==> config.mk <==
export PLATFORM = ihp-sg13g2
export DESIGN_NAME = div32_seq
export DESIGN_NICKNAME = d
export VERILOG_FILES = /design/src/rtl/div32_seq.sv
export SDC_FILE = /design/constraint.sdc
export NUM_CORES = 1
export LEC_CHECK = 0
export BUFFER_PORTS_ARGS = -buffer_cell sg13g2_buf_1
export CELL_PAD_IN_SITES_DETAIL_PLACEMENT = 1
export CELL_PAD_IN_SITES_GLOBAL_PLACEMENT = 1
export CORE_UTILIZATION = 45
export DETAILED_ROUTE_END_ITERATION = 7
export PLACE_DENSITY = 0.85
export SYNTH_ARGS = -nofsm -noshare
export SYNTH_HDL_FRONTEND = slang
export SYNTH_SLANG_ARGS = --single-unit
==> constraint.sdc <==
create_clock -name clk -period 3.35 [get_ports clk]
set_input_delay 0.5025 -clock clk [delete_from_list [all_inputs] [get_ports clk]]
set_output_delay 0.5025 -clock clk [all_outputs]
set_load 0.005 [all_outputs]
==> src/rtl/div32_seq.sv <==
// rtl/div32_seq.sv - iterative 32-bit restoring divider with start/busy/done handshake
//
// One quotient bit per clock through a single 33-bit trial subtractor.
// Fixed 32-cycle latency from the accepting edge to the done pulse.
//
// Ports:
//   clk    in   1   rising-edge clock
//   reset  in   1   synchronous active-high reset
//   start  in   1   request, sampled only while idle
//   sgn    in   1   signed-operation select (only with DIV32_SIGNED_EN)
//   a      in  32   dividend
//   b      in  32   divisor
//   busy   out  1   division in progress
//   done   out  1   one-cycle pulse when q/r/div0 update
//   q      out 32   quotient (held until the next result)
//   r      out 32   remainder (held until the next result)
//   div0   out  1   divisor was zero (held with q/r)
//
// Configuration macro: DIV32_SIGNED_EN enables two's-complement division
// when sgn=1; without it sgn is ignored and all divisions are unsigned.

module div32_seq (
  input  logic        clk,
  input  logic        reset,
  input  logic        start,
  input  logic        sgn,
  input  logic [31:0] a,
  input  logic [31:0] b,
  output logic        busy,
  output logic        done,
  output logic [31:0] q,
  output logic [31:0] r,
  output logic        div0
);

  typedef enum logic {
    S_IDLE = 1'b0,
    S_RUN  = 1'b1
  } state_t;

  state_t      r_state;
  state_t      w_state_nxt;
  logic        w_busy;
  logic        w_last;

  logic [31:0] r_rem;     // working remainder
  logic [31:0] r_dvd;     // dividend shifts out, quotient shifts in
  logic [31:0] r_dvs;     // divisor magnitude
  logic [4:0]  r_cnt;
  logic [31:0] r_a;       // original dividend, returned as r on divide by zero
  logic        r_b_zero;
  logic        r_done;
  logic [31:0] r_q;
  logic [31:0] r_r;
  logic        r_div0;

  logic [31:0] w_mag_a;
  logic [31:0] w_mag_b;
  logic [32:0] w_shift;
  logic [32:0] w_trial;
  logic        w_qbit;
  logic [31:0] w_rem_nxt;
  logic [31:0] w_quo_nxt;
  logic [31:0] w_q_sgn;
  logic [31:0] w_r_sgn;
  logic [31:0] w_q_fin;
  logic [31:0] w_r_fin;

`ifdef DIV32_SIGNED_EN
  logic r_negq;
  logic r_negr;
  logic w_neg_a;
  logic w_neg_b;

  assign w_neg_a = sgn & a[31];
  assign w_neg_b = sgn & b[31];
  assign w_mag_a = w_neg_a ? (32'd0 - a) : a;
  assign w_mag_b = w_neg_b ? (32'd0 - b) : b;
  // Truncation toward zero: quotient sign from XOR of signs, remainder
  // follows the dividend.
  assign w_q_sgn = r_negq ? (32'd0 - w_quo_nxt) : w_quo_nxt;
  assign w_r_sgn = r_negr ? (32'd0 - w_rem_nxt) : w_rem_nxt;
`else
  logic w_unused_sgn;

  assign w_unused_sgn = sgn;
  assign w_mag_a      = a;
  assign w_mag_b      = b;
  assign w_q_sgn      = w_quo_nxt;
  assign w_r_sgn      = w_rem_nxt;
`endif

  // One restoring step: shift {rem, dvd} left, trial-subtract divisor.
  // rem < dvs always holds, so the shifted value fits in 33 bits and bit 32
  // of the difference is a reliable sign.
  assign w_shift   = {r_rem, r_dvd[31]};
  assign w_trial   = w_shift - {1'b0, r_dvs};
  assign w_qbit    = ~w_trial[32];
  assign w_rem_nxt = w_qbit ? w_trial[31:0] : w_shift[31:0];
  assign w_quo_nxt = {r_dvd[30:0], w_qbit};

  // Divide by zero is forced explicitly so the signed path cannot disturb it.
  assign w_q_fin = r_b_zero ? 32'hFFFF_FFFF : w_q_sgn;
  assign w_r_fin = r_b_zero ? r_a : w_r_sgn;

  always_ff @(posedge clk) begin
    if (reset) begin
      r_state <= S_IDLE;
    end else begin
      r_state <= w_state_nxt;
    end
  end

  always_comb begin
    w_state_nxt = r_state;
    w_busy      = 1'b0;
    w_last      = 1'b0;
    case (r_state)
      S_IDLE: begin
        if (start) begin
          w_state_nxt = S_RUN;
        end
      end
      S_RUN: begin
        w_busy = 1'b1;
        if (r_cnt == 5'd31) begin
          w_last      = 1'b1;
          w_state_nxt = S_IDLE;
        end
      end
      default: w_state_nxt = S_IDLE;
    endcase
  end

  always_ff @(posedge clk) begin
    if (reset) begin
      r_rem    <= 32'd0;
      r_dvd    <= 32'd0;
      r_dvs    <= 32'd0;
      r_cnt    <= 5'd0;
      r_a      <= 32'd0;
      r_b_zero <= 1'b0;
      r_done   <= 1'b0;
      r_q      <= 32'd0;
      r_r      <= 32'd0;
      r_div0   <= 1'b0;
`ifdef DIV32_SIGNED_EN
      r_negq   <= 1'b0;
      r_negr   <= 1'b0;
`endif
    end else begin
      r_done <= 1'b0;
      if (r_state == S_IDLE) begin
        if (start) begin
          r_rem    <= 32'd0;
          r_dvd    <= w_mag_a;
          r_dvs    <= w_mag_b;
          r_cnt    <= 5'd0;
          r_a      <= a;
          r_b_zero <= (b == 32'd0);
`ifdef DIV32_SIGNED_EN
          r_negq   <= w_neg_a ^ w_neg_b;
          r_negr   <= w_neg_a;
`endif
        end
      end else begin
        r_rem <= w_rem_nxt;
        r_dvd <= w_quo_nxt;
        r_cnt <= r_cnt + 5'd1;
        if (w_last) begin
          r_q    <= w_q_fin;
          r_r    <= w_r_fin;
          r_div0 <= r_b_zero;
          r_done <= 1'b1;
        end
      end
    end
  end

  assign busy = w_busy;
  assign done = r_done;
  assign q    = r_q;
  assign r    = r_r;
  assign div0 = r_div0;

endmodule

---- After elaboration in Yosys (flattened, before gate mapping) ----
Cells that the tools add are included.
cells by class
  add/sub/neg operators ................... 2
  multiply operators ...................... 0
  divide/modulo/power cells ............... 0
  order comparisons ....................... 0
  equality and inequality tests ........... 1
  shifts and indexed selects .............. 0
  mux-type cells .......................... 16
  bitwise gates (word level) .............. 2
  reduce and logical (&&, ||, !) cells .... 5
operators by type and width
  cell                 count
  $mux 32              7
  $sub 33x32->33       1
  $logic_not 32->1     1
  $mux 5               2
  $mux 1               6
  $add 5x1->5 const B  1
  $eq 5x5->1 const B   1
  $reduce_and 2->1     2
  $not 1->1            2
  $pmux 1 s2           1
  $reduce_bool 2->1    1
  $reduce_or 2->1      1
word-level totals
  bits in registers ....................... 201
  latch bits .............................. 0
  memory bits (writable) .................. 0
  memory bits (read-only) ................. 0
  bits of input ports ..................... 68
  output and inout bits ................... 67
  word-level logic and storage cells ...... 37
  memories ................................ 0

---- Depth between registers and ports, before layout ----
Gate-level depths: netlist (run 1).
  depth after elaboration ................. 4
  mapped depth ............................ 19
  mapped depth without buffers ............ 14

---- Worst setup path before layout (run 1) ----
Ideal clock, no wire load.
  path kind ............................... register to register
  start ................................... register r_dvs[0]
  end ..................................... register r_r[25], in the netlist r[25]
  setup time .............................. 0.135 ns
  arrival ................................. 2.339 ns
  data required time ...................... 3.215 ns
  path slack .............................. 0.877 ns
  stages on the path, launching flop included .. 18
  buffers on the path ..................... 3
  period minus slack after synthesis ...... 2.473 ns
  cell sequence ........................... dfrbpq_1 > nor2b_2 > a221oi_1 > nor4_1 > nor4_1 > nor2b_1 > nor4_2 > o21ai_1 > nand4_1 > nand3_1 > a221oi_1 > buf_4 > a21oi_2 > xnor2_1 > buf_8 > buf_8 > mux2_1 > nor4_2
on the way
  word-level cells in the longest chain between the ends .. 3
ends and longest elaborated chain
  item                    line  source
  start, declared         48    logic [31:0] r_dvs;
  start signal, assigned  157   r_dvs <= w_mag_b;
  $sub 33x32->33          97    assign w_trial = w_shift - {1'b0, r_dvs};
  $mux 32                 99    assign w_rem_nxt = w_qbit ? w_trial[31:0] : w_shift[31:0];
  $mux 32                 104   assign w_r_fin = r_b_zero ? r_a : w_r_sgn;
  end signal, assigned    172   r_r <= w_r_fin;
  end, declared           54    logic [31:0] r_r;
Every way passes these cells.
A chain may end at the register's enable or synchronous reset.

---- Final worst setup path (run 1) ----
  start ................................... register r_dvs[0]
  end ..................................... register r_rem[13]
on the way
  word-level cells in the longest chain between the ends .. 3
ends and longest elaborated chain
  item                  line  source
  $sub 33x32->33        97
  $mux 32               99
  $mux 32               153   if (r_state == S_IDLE) begin
  end signal, assigned  167   r_rem <= w_rem_nxt;
  end, declared         46    logic [31:0] r_rem;
Every way passes these cells.

==> flow_summary.yaml, run 1 <==
run_status:
  status: "finished, final reports clean"
setup_path:
  crit_top_cell: "sg13g2_buf_2"
  start_kind: "flop"
  crit_type: "reg -> reg"
  timing.critical_path.fanout_max: 8
  worstReg2RegEnd: "r_rem[13]"
  required_ps: 3540
  regToRegStartpoint: "r_dvs[0]"
  worst_setup_path_end_kind: "flop"
  critPathMaxStageDelay_ps: 280
  crit_start: "r_dvs[0]"
  ff2ff_path_depth: 19
  worst-endpoint-arrival_ps: 3310
  crit_chain: "nor2b_2 > a221oi_1 > nor4_1 > nor4_2 > nor2b_1 > nor4_2 > buf_2 > o21ai_1 > nand4_1 > buf_2 > nand3_1 > a221oi_1 > a21oi_2 > xnor2_1 > buf_1 > buf_2 > buf_1 > or4_1 > nand3_1"
  r2r_setup_slack_ps: 230
  cp_slowest_cell: "sg13g2_nor4_1"
power:
  post-layout-total-power_mw: 8.767
  leakage_nw: 1266
  power.density_cell_area_nw_per_um2: 343.5
  max-vdd-ir-drop_uv: 11020
hold_path:
  worstHoldPathType: "reg -> reg"
  timing.hold.worst_endpoint: "div0"
  hp-start: "div0"
  count_of_cells_along_the_worst_hold_path: 2
logic_synthesis:
  synthCells: 1504
  synth_seq_cells: 201
  syn_area_um2: 21700
  postSynthAreaPerCell_um2: 14.43
  synth.top_cell.area_share_pct: 45.38
  synth.distinct_cells: 33
  ys_dominant_reg_cell: "sg13g2_dfrbpq_1"
  largest_area_contributor_in_the_netlist: "sg13g2_dfrbpq_1"
  ys.warnings.count: 1
  synth_area_leaders: "sg13g2_dfrbpq_1, sg13g2_nand2_1, sg13g2_a21oi_1"
  synth_seq_area_share_pct: 45.38
timing:
  final.setup.worst_slack_ps: 230.5
  clock_skew_ps: 13.96
  timing.final.setup_violations: 0
  tightestPinTransition_ps: 595.6
  fin_setup_tns_ps: 0
  final.hold.worst_slack_ps: 299.1
  fin_crit_ps: 3119
  report.final.slew_viol_count: 0
  timing.max_slew.rel_slack_pct: 76.25
  final_hold_viol_count: 0
  max_fanout_violation_count: 0
  finalCritPeriodShare_pct: 93.12
  fmax_mhz: 320.6
run:
  maxCapViolCount: 0
cells_and_area:
  layout.cells.most_common: "sg13g2_nand2_1"
  utilization_pct: 54.12
  synthToLayoutAreaGrowth_pct: 17.64
  finalNonFillerCells: 1886
  final_cell_area_um2: 25530
  nets: 1952
  insertedDiodeCount: 0
  layout-drive-gt1-share_pct: 2.545
  most-common-layout-cells: "sg13g2_nand2_1, sg13g2_buf_1, sg13g2_dfrbpq_1, sg13g2_tiehi, sg13g2_a21oi_1"
floorplanning:
  placementRows: 57
  design.core.area_um2: 47160
  die_height_um: 254.6
  nWellTaps: 0
  design.die.area_um2: 64810
  die_width_um: 254.6
  initial_core_utilization_pct: 46.01
  boundaryPins: 135
cts:
  cts_sinks: 201
  clock-root-buffer: "sg13g2_buf_8"
  cts_inserted_buffers: 31
  clk-insertion-delay-late_ps: 310
  htreeDepth: 2
  cts_tree: "done"
  clkSlewWorstSetupHoldPaths_ps: 30
  post_cts_hold_buffer_count: 0
  ctsLongestPathBuffers: 3
global_route:
  first_global_vias: 11861
  grt_first_pass_wirelength_mm: 82.46
  grt-ovfl-total: 0
  antenna_found_initial: 0
  grt_max_degree: 9
  total_track_usage_pct: 10.66
routing:
  wl_per_cell_um: 28.19
  detail_route.iter0.violations: 702
  drt.antenna.violating_nets: 0
  routed_via_density: 5.997
  drt_first_pass_iters: 5
  drt-total-wl_mm: 53.17
  drc: 0
  detailroute.via_count: 11310
placement:
  port-buffer-count: 133
  dp_worst_setup_slack_ps: 163.5
  dp_hpwl_mm: 42.67
  placed_cell_area_um2: 24040
  gp_congestion: 0.5067
  placed_cells_incl_taps: 1847
worst max-delay path by stage:
stage          cells after the start        end
6_report                          19  r_rem[13]
3_3_place_gp                      16      r[22]
4_1_cts                           16      r[22]
2_1_floorplan                     17      r[25]
5_1_grt                           18      r[22]
3_5_place_dp                      16      r[22]
power by group:
part,total [mW],switching [mW],internal [mW]
clock,2.10,0.737,1.36
sequential,3.67,0.160,3.51
combinational,3.00,2.00,1.00
cells by family (layout without fill, tap and decap cells):
group	after synthesis	in the layout	share of synthesized area, %
XOR/XNOR	32	32	2.141
buffers and inverters	186	368	6.497
other	1	201	0.03345
multiplexers	36	36	3.010
flip-flops	201	201	45.38
AND/OR/NAND/NOR	768	768	30.17
AO/OA/AOI/OAI	280	280	12.77
cell usage after synthesis, drive strengths merged, types with 27 or more instances:
cell type / count
inv: 51
o21ai: 80
nand3: 69
nand2: 320
a21oi: 142
nor2: 90
nor2b: 27
buf: 135
mux2: 36
dfrbpq: 201
nor4: 35
nand4: 28
nor3: 111
flip-flops by register name, summed over array words and instances, names as in the netlist:
name	cells
div0	1
done	1
q	32
r	32
r_a	32
r_b_zero	1
r_cnt	5
r_dvd	32
r_dvs	32
r_rem	32
r_state	1
critical path, delay by kind of cell (launching register included):
family / cells / cell delay (ps)
and+or+nand+nor: 9 / 1370
DFF: 1 / 180
buffers and inverters: 5 / 630
AOI/OAI and AO/OA: 4 / 650
xor gates and xnor gates: 1 / 140
final cells by class:
class | instances | area (um^2)
sequential | 201 | 9847
clock inverter | 1 | 5.443
multi-input combinational | 1116 | 10450
inverter | 51 | 277.6
tie | 201 | 1459
fill | 3396 | 21630
timing repair buffer | 282 | 2058
clock buffer | 34 | 1433
metal layers:
layer | vias up | wire length (um) | global-route usage (%) | share of wire, %
Metal5 | - | 6 | 0 | 0.011
Metal4 | 2 | 1349 | 0.2538 | 2.5
Metal3 | 203 | 24040 | 16.94 | 45
Metal2 | 5229 | 27780 | 26.40 | 52
Metal1 | 5876 | - | - | -
repair_timing:
item | in CTS | in global routing
resized for setup | 0 | 1
setup buffers | 0 | 4
setup endpoints to repair | 0 | 47
(Power assumes the default switching activity.)
==> run 2, diff against run 1 <==
- CORE_UTILIZATION: 45 -> 42
- PLACE_DENSITY: 0.85 -> 0.83
- clock period: 3.35 -> 2.7 ns (I/O delays scaled with it)
==> flow_summary.yaml, run 2 (same netlist as run 1, synthesis figures left out) <==
run_status:
  status: "complete, but fails checks"
  violations: "negative setup slack"
floorplanning:
  die_height_um: 262.3
  design.die.area_um2: 68800
  design.core.area_um2: 50530
  nWellTaps: 0
  placementRows: 59
  initial_core_utilization_pct: 42.94
  boundaryPins: 135
  die_width_um: 262.3
setup_path:
  worst_setup_path_end_kind: "flop"
  required_ps: 2890
  critical_path_cell_count: 20
  cp_slowest_cell: "sg13g2_a221oi_1"
  critPathMaxStageDelay_ps: 260
  ff2ff_path_depth: 20
  critical_path.n_buffers_inverters: 6
  crit_top_cell: "sg13g2_a21oi_2"
  crit_type: "reg -> reg"
  timing.critical_path.fanout_max: 8
  crit_chain: "buf_1 > nor2b_1 > o21ai_1 > a21oi_2 > o21ai_1 > a21oi_2 > nor4_2 > buf_1 > a21oi_2 > nand4_1 > nand3_1 > a221oi_1 > a21oi_2 > xnor2_1 > buf_2 > buf_8 > buf_16 > buf_1 > or4_1 > nand3_1"
  crit_family: "compound AO/OA/AOI/OAI gates"
  start_kind: "flop"
  worst-endpoint-arrival_ps: 3000
cts:
  post_cts_hold_buffer_count: 0
  htreeDepth: 2
  ctsLongestPathBuffers: 3
  clock-root-buffer: "sg13g2_buf_8"
  clkSlewWorstSetupHoldPaths_ps: 30
  cts_sinks: 201
  cts_inserted_buffers: 31
  clk-insertion-delay-late_ps: 310
  cts_tree: "done"
global_route:
  grt_util_metal3_pct: 16.71
  top_usage_layer: "Metal2"
  grtUsagemetal4_pct: 0.2444
  antenna_found_initial: 0
  total_track_usage_pct: 10.70
  grt_max_degree: 9
  first_global_vias: 12392
  gr-usage-metal2_pct: 26.90
  grt-ovfl-total: 0
  grt_first_pass_wirelength_mm: 87.48
power:
  pwr-share-seq_pct: 34.7
  max-vdd-ir-drop_uv: 10390
  power.clock.fraction_pct: 19.9
  internal-power_mw: 8.954
  post-layout-total-power_mw: 13.06
  combPwrFrac_pct: 45.4
  power.density_cell_area_nw_per_um2: 485.0
  sw_frac_of_total_pct: 31.45
  leakage_nw: 1391
  p_switching_mw: 4.108
cells_and_area:
  synthToLayoutAreaGrowth_pct: 24.12
  layout-drive-gt1-share_pct: 5.673
  layout.cells.most_common: "sg13g2_buf_1"
  insertedDiodeCount: 0
  nets: 2058
  most-common-layout-cells: "sg13g2_buf_1, sg13g2_nand2_1, sg13g2_tiehi"
  finalNonFillerCells: 1992
timing:
  report.final.slew_viol_count: 0
  clock_skew_ps: 4.994
  tightestPinTransition_ps: 622.9
  max_fanout_violation_count: 0
  timing.final.setup_violations: 53
  timing.max_slew.rel_slack_pct: 75.16
  fmax_mhz: 355.1
  fin_crit_ps: 2816
  finalCritPeriodShare_pct: 104.3
  final.setup.worst_slack_ps: -115.7
  fin_setup_tns_ps: -2845
  grt_setup_unrepaired: "true"
  final_hold_viol_count: 0
routing:
  drc: 0
  drt_first_pass_iters: 4
  detail_route.iter0.violations: 739
  drt-total-wl_mm: 57.54
  wl_per_cell_um: 28.89
  detailroute.via_count: 12008
  routed_via_density: 6.028
  drt.antenna.violating_nets: 0
placement:
  dp_hpwl_mm: 45.66
  dp_worst_setup_slack_ps: -188.0
  gp_congestion: 0.5164
  port-buffer-count: 133
  placed_cells_incl_taps: 1926
hold_path:
  count_of_cells_along_the_worst_hold_path: 3
  worstHoldPathType: "in -> reg"
run:
  maxCapViolCount: 0
-- run 2: path summary, 6_finish.rpt --
path,slack (ps),startpoint,end
max,-120,r_rem[4],r_rem[6]
min,290,b[31],r_dvs[31]
max reg2reg,-120,r_rem[4],r_rem[6]
min reg2reg,290,r[31],r[31]
-- run 2: timing repair --
action	4_1_cts	5_1_grt
pin swaps	14	63
setup endpoints to repair	62	66
setup buffers	6	39
gates resized for setup	12	57
-- run 2: area by class of cell --
type                    count  area (um^2)
repair buffers            388         3309
tie cells                 201         1459
flip-flops and latches    201         9858
fillers                  3626        23590
clock inverters             1        5.443
inverters                  51        279.4
clock buffers              34         1433
multi-input cells        1116        10590
-- run 2: layer usage --
metal / share of wire (%) / wire length, um / vias up
Metal1: - / - / 6096
Metal2: 53 / 30600 / 5604
Metal3: 43 / 25030 / 299
Metal4: 3.2 / 1828 / 9
Metal5: 0.15 / 85 / -
-- run 2: worst reg2reg max path: stages, from the launching register on --
cell and delay [ps]:
sg13g2_dfrbpq_2 190, sg13g2_buf_1 80, sg13g2_nor2b_1 70, sg13g2_o21ai_1 140
sg13g2_a21oi_2 100, sg13g2_o21ai_1 170, sg13g2_a21oi_2 120, sg13g2_nor4_2 240
sg13g2_buf_1 130, sg13g2_a21oi_2 80, sg13g2_nand4_1 80, sg13g2_nand3_1 150
sg13g2_a221oi_1 260, sg13g2_a21oi_2 130, sg13g2_xnor2_1 140, sg13g2_buf_2 120
sg13g2_buf_8 100, sg13g2_buf_16 80, sg13g2_buf_1 70, sg13g2_or4_1 190
sg13g2_nand3_1 40
-- run 2: stage by stage --
| step | utilization, % | hold WS, ps | instance area (um^2) |
|---|---|---|---|
| after floorplan | - | 269.7 | 23150 |
| after global placement | 49.11 | 282.2 | 24810 |
| after detailed placement | 49.11 | 284.8 | 24810 |
| after CTS | 52.18 | 264.8 | 26360 |
| after global routing | 53.30 | 267.4 | 26930 |
| final | 53.30 | 287.9 | 26930 |
-- run 2: power groups by stage --
stage	sequential (mW)	clock [mW]	combinational, mW
floorplan	4.45	0	3.01
global placement	4.55	0	4.32
detailed placement	4.56	0	4.50
CTS	4.52	2.62	4.66
global route	4.55	2.74	6.34
finish	4.53	2.60	5.93
==> run 3, diff against run 2 <==
- REMOVE_ABC_BUFFERS: default -> 1
==> flow_summary.yaml, run 3 (same netlist as run 1, synthesis figures left out) <==
floorplanning:
  boundaryPins: 135
  die_width_um: 262.3
  die_height_um: 262.3
  design.core.area_um2: 50530
  placementRows: 59
  nWellTaps: 0
  initial_core_utilization_pct: 42.94
  design.die.area_um2: 68800
timing:
  timing.max_slew.rel_slack_pct: 76.95
  timing.final.setup_violations: 63
  fin_crit_ps: 2858
  tightestPinTransition_ps: 578.0
  finalCritPeriodShare_pct: 105.9
  fmax_mhz: 349.9
  report.final.slew_viol_count: 0
  grt_setup_unrepaired: "true"
  final.setup.worst_slack_ps: -158.3
  clock_skew_ps: 11.11
  final_hold_viol_count: 0
  max_fanout_violation_count: 0
setup_path:
  worst-endpoint-arrival_ps: 3040
  worst_setup_path_end_kind: "flop"
  required_ps: 2880
  timing.critical_path.fanout_max: 8
  start_kind: "flop"
  crit_type: "reg -> reg"
power:
  p_switching_mw: 4.115
  power.clock.fraction_pct: 19.9
  sw_frac_of_total_pct: 31.35
  power.density_cell_area_nw_per_um2: 486.2
  internal-power_mw: 9.009
  pwr-share-seq_pct: 34.5
  combPwrFrac_pct: 45.7
  max-vdd-ir-drop_uv: 13880
  post-layout-total-power_mw: 13.13
  leakage_nw: 1392
cells_and_area:
  finalNonFillerCells: 1991
  most-common-layout-cells: "sg13g2_buf_1, sg13g2_nand2_1, sg13g2_tiehi"
  insertedDiodeCount: 0
  nets: 2057
  layout.cells.most_common: "sg13g2_buf_1"
  layout-drive-gt1-share_pct: 5.876
  fill_cells: 3578
  utilization_pct: 53.43
  synthToLayoutAreaGrowth_pct: 24.43
placement:
  port-buffer-count: 133
  placed_cells_incl_taps: 1926
  gp_congestion: 0.4843
  dp_hpwl_mm: 45.51
cts:
  cts_sinks: 201
  htreeDepth: 2
  cts_tree: "done"
  clk-insertion-delay-late_ps: 310
  cts_inserted_buffers: 31
  post_cts_hold_buffer_count: 0
  clock-root-buffer: "sg13g2_buf_8"
  clkSlewWorstSetupHoldPaths_ps: 30
  ctsLongestPathBuffers: 3
run_status:
  violations: "negative setup slack"
  status: "complete, but fails checks"
routing:
  detailroute.wirelength.metal3_mm: 24.78
  detail_route.iter0.violations: 672
  wl_per_cell_um: 29.05
  drt_first_pass_iters: 5
  drc: 0
  drt-total-wl_mm: 57.85
  metal4_length_mm: 2.032
  drt.antenna.violating_nets: 0
  metal2Wirelength_mm: 30.98
  detailroute.via_count: 11983
  routed_via_density: 6.019
global_route:
  total_track_usage_pct: 10.86
  antenna_found_initial: 0
  grt-ovfl-total: 0
  grt_max_degree: 9
  grt_first_pass_wirelength_mm: 88.94
  first_global_vias: 12373
hold_path:
  worstHoldPathType: "in -> reg"
run:
  maxCapViolCount: 0
-- run 3: worst max-delay path: stages (launching register included) --
cell and delay [ps]:
sg13g2_dfrbpq_1 180, sg13g2_nor2b_2 140, sg13g2_a221oi_1 160, sg13g2_nor4_2 220, sg13g2_nor4_2 110, sg13g2_nor2b_2 110
sg13g2_nor4_2 160, sg13g2_buf_2 130, sg13g2_a21oi_2 70, sg13g2_nand4_1 90, sg13g2_nand3_1 150, sg13g2_buf_1 110
sg13g2_a221oi_1 220, sg13g2_a21oi_2 120, sg13g2_xnor2_1 180, sg13g2_buf_2 130, sg13g2_buf_8 90, sg13g2_buf_16 80
sg13g2_or4_1 210, sg13g2_nand3_1 50
-- run 3: power groups by stage --
stage	clock, mW	sequential (mW)	combinational (mW)
floorplan	0	4.46	1.91
global placement	0	4.54	4.49
detailed placement	0	4.55	4.67
CTS	2.63	4.52	5.08
global route	2.73	4.54	6.41
finish	2.61	4.52	5.99
-- run 3: timing repair --
item,in CTS,in global routing
pin swaps,24,57
setup buffers,26,18
endpoints found under the setup margin,65,66
gates resized for setup,27,49
-- run 3: cell type report --
| cell class | count | area, um^2 | share of cell area [%] |
|---|---|---|---|
| Sequential cell | 201 | 9852 | 36.49 |
| Clock buffer | 34 | 1433 | 5.309 |
| Timing Repair Buffer | 387 | 3351 | 12.41 |
| Inverter | 51 | 283.0 | 1.048 |
| Tie cell | 201 | 1459 | 5.403 |
| Clock inverter | 1 | 5.443 | 0.02016 |
| Multi-Input combinational cell | 1116 | 10610 | 39.31 |
-- run 3: per-stage QoR --
stage                     instance area (um^2)  TNS, ps  hold slack (ps)  setup slack, ps
after floorplan                          22020   -64930            269.0            -1217
after global placement                   24860    -4600            275.8           -158.3
after detailed placement                 24860   -13510            283.3           -307.2
after CTS                                26620   -25.72            245.7           -18.51
after global routing                     27000   -16060            242.0           -321.8
final                                    27000    -5379            273.0           -158.3
-- run 3: worst paths after layout --
path	start	to	slack [ps]	cells past startpoint
worst min register to register	r[31]	r[31]	290	2
worst max-delay path	r_dvs[0]	r_rem[28]	-160	19
worst max register to register	r_dvs[0]	r_rem[28]	-160	19
worst min-delay path	b[12]	r_dvs[12]	270	3
-- run 3: routing by layer --
metal | up-vias | track usage, % | part of all wire [%]
Metal1 | 6105 | - | -
Metal5 | - | 0 | 0.086
Metal4 | 5 | 0.1629 | 3.5
Metal2 | 5593 | 27.89 | 54
Metal3 | 280 | 16.56 | 43
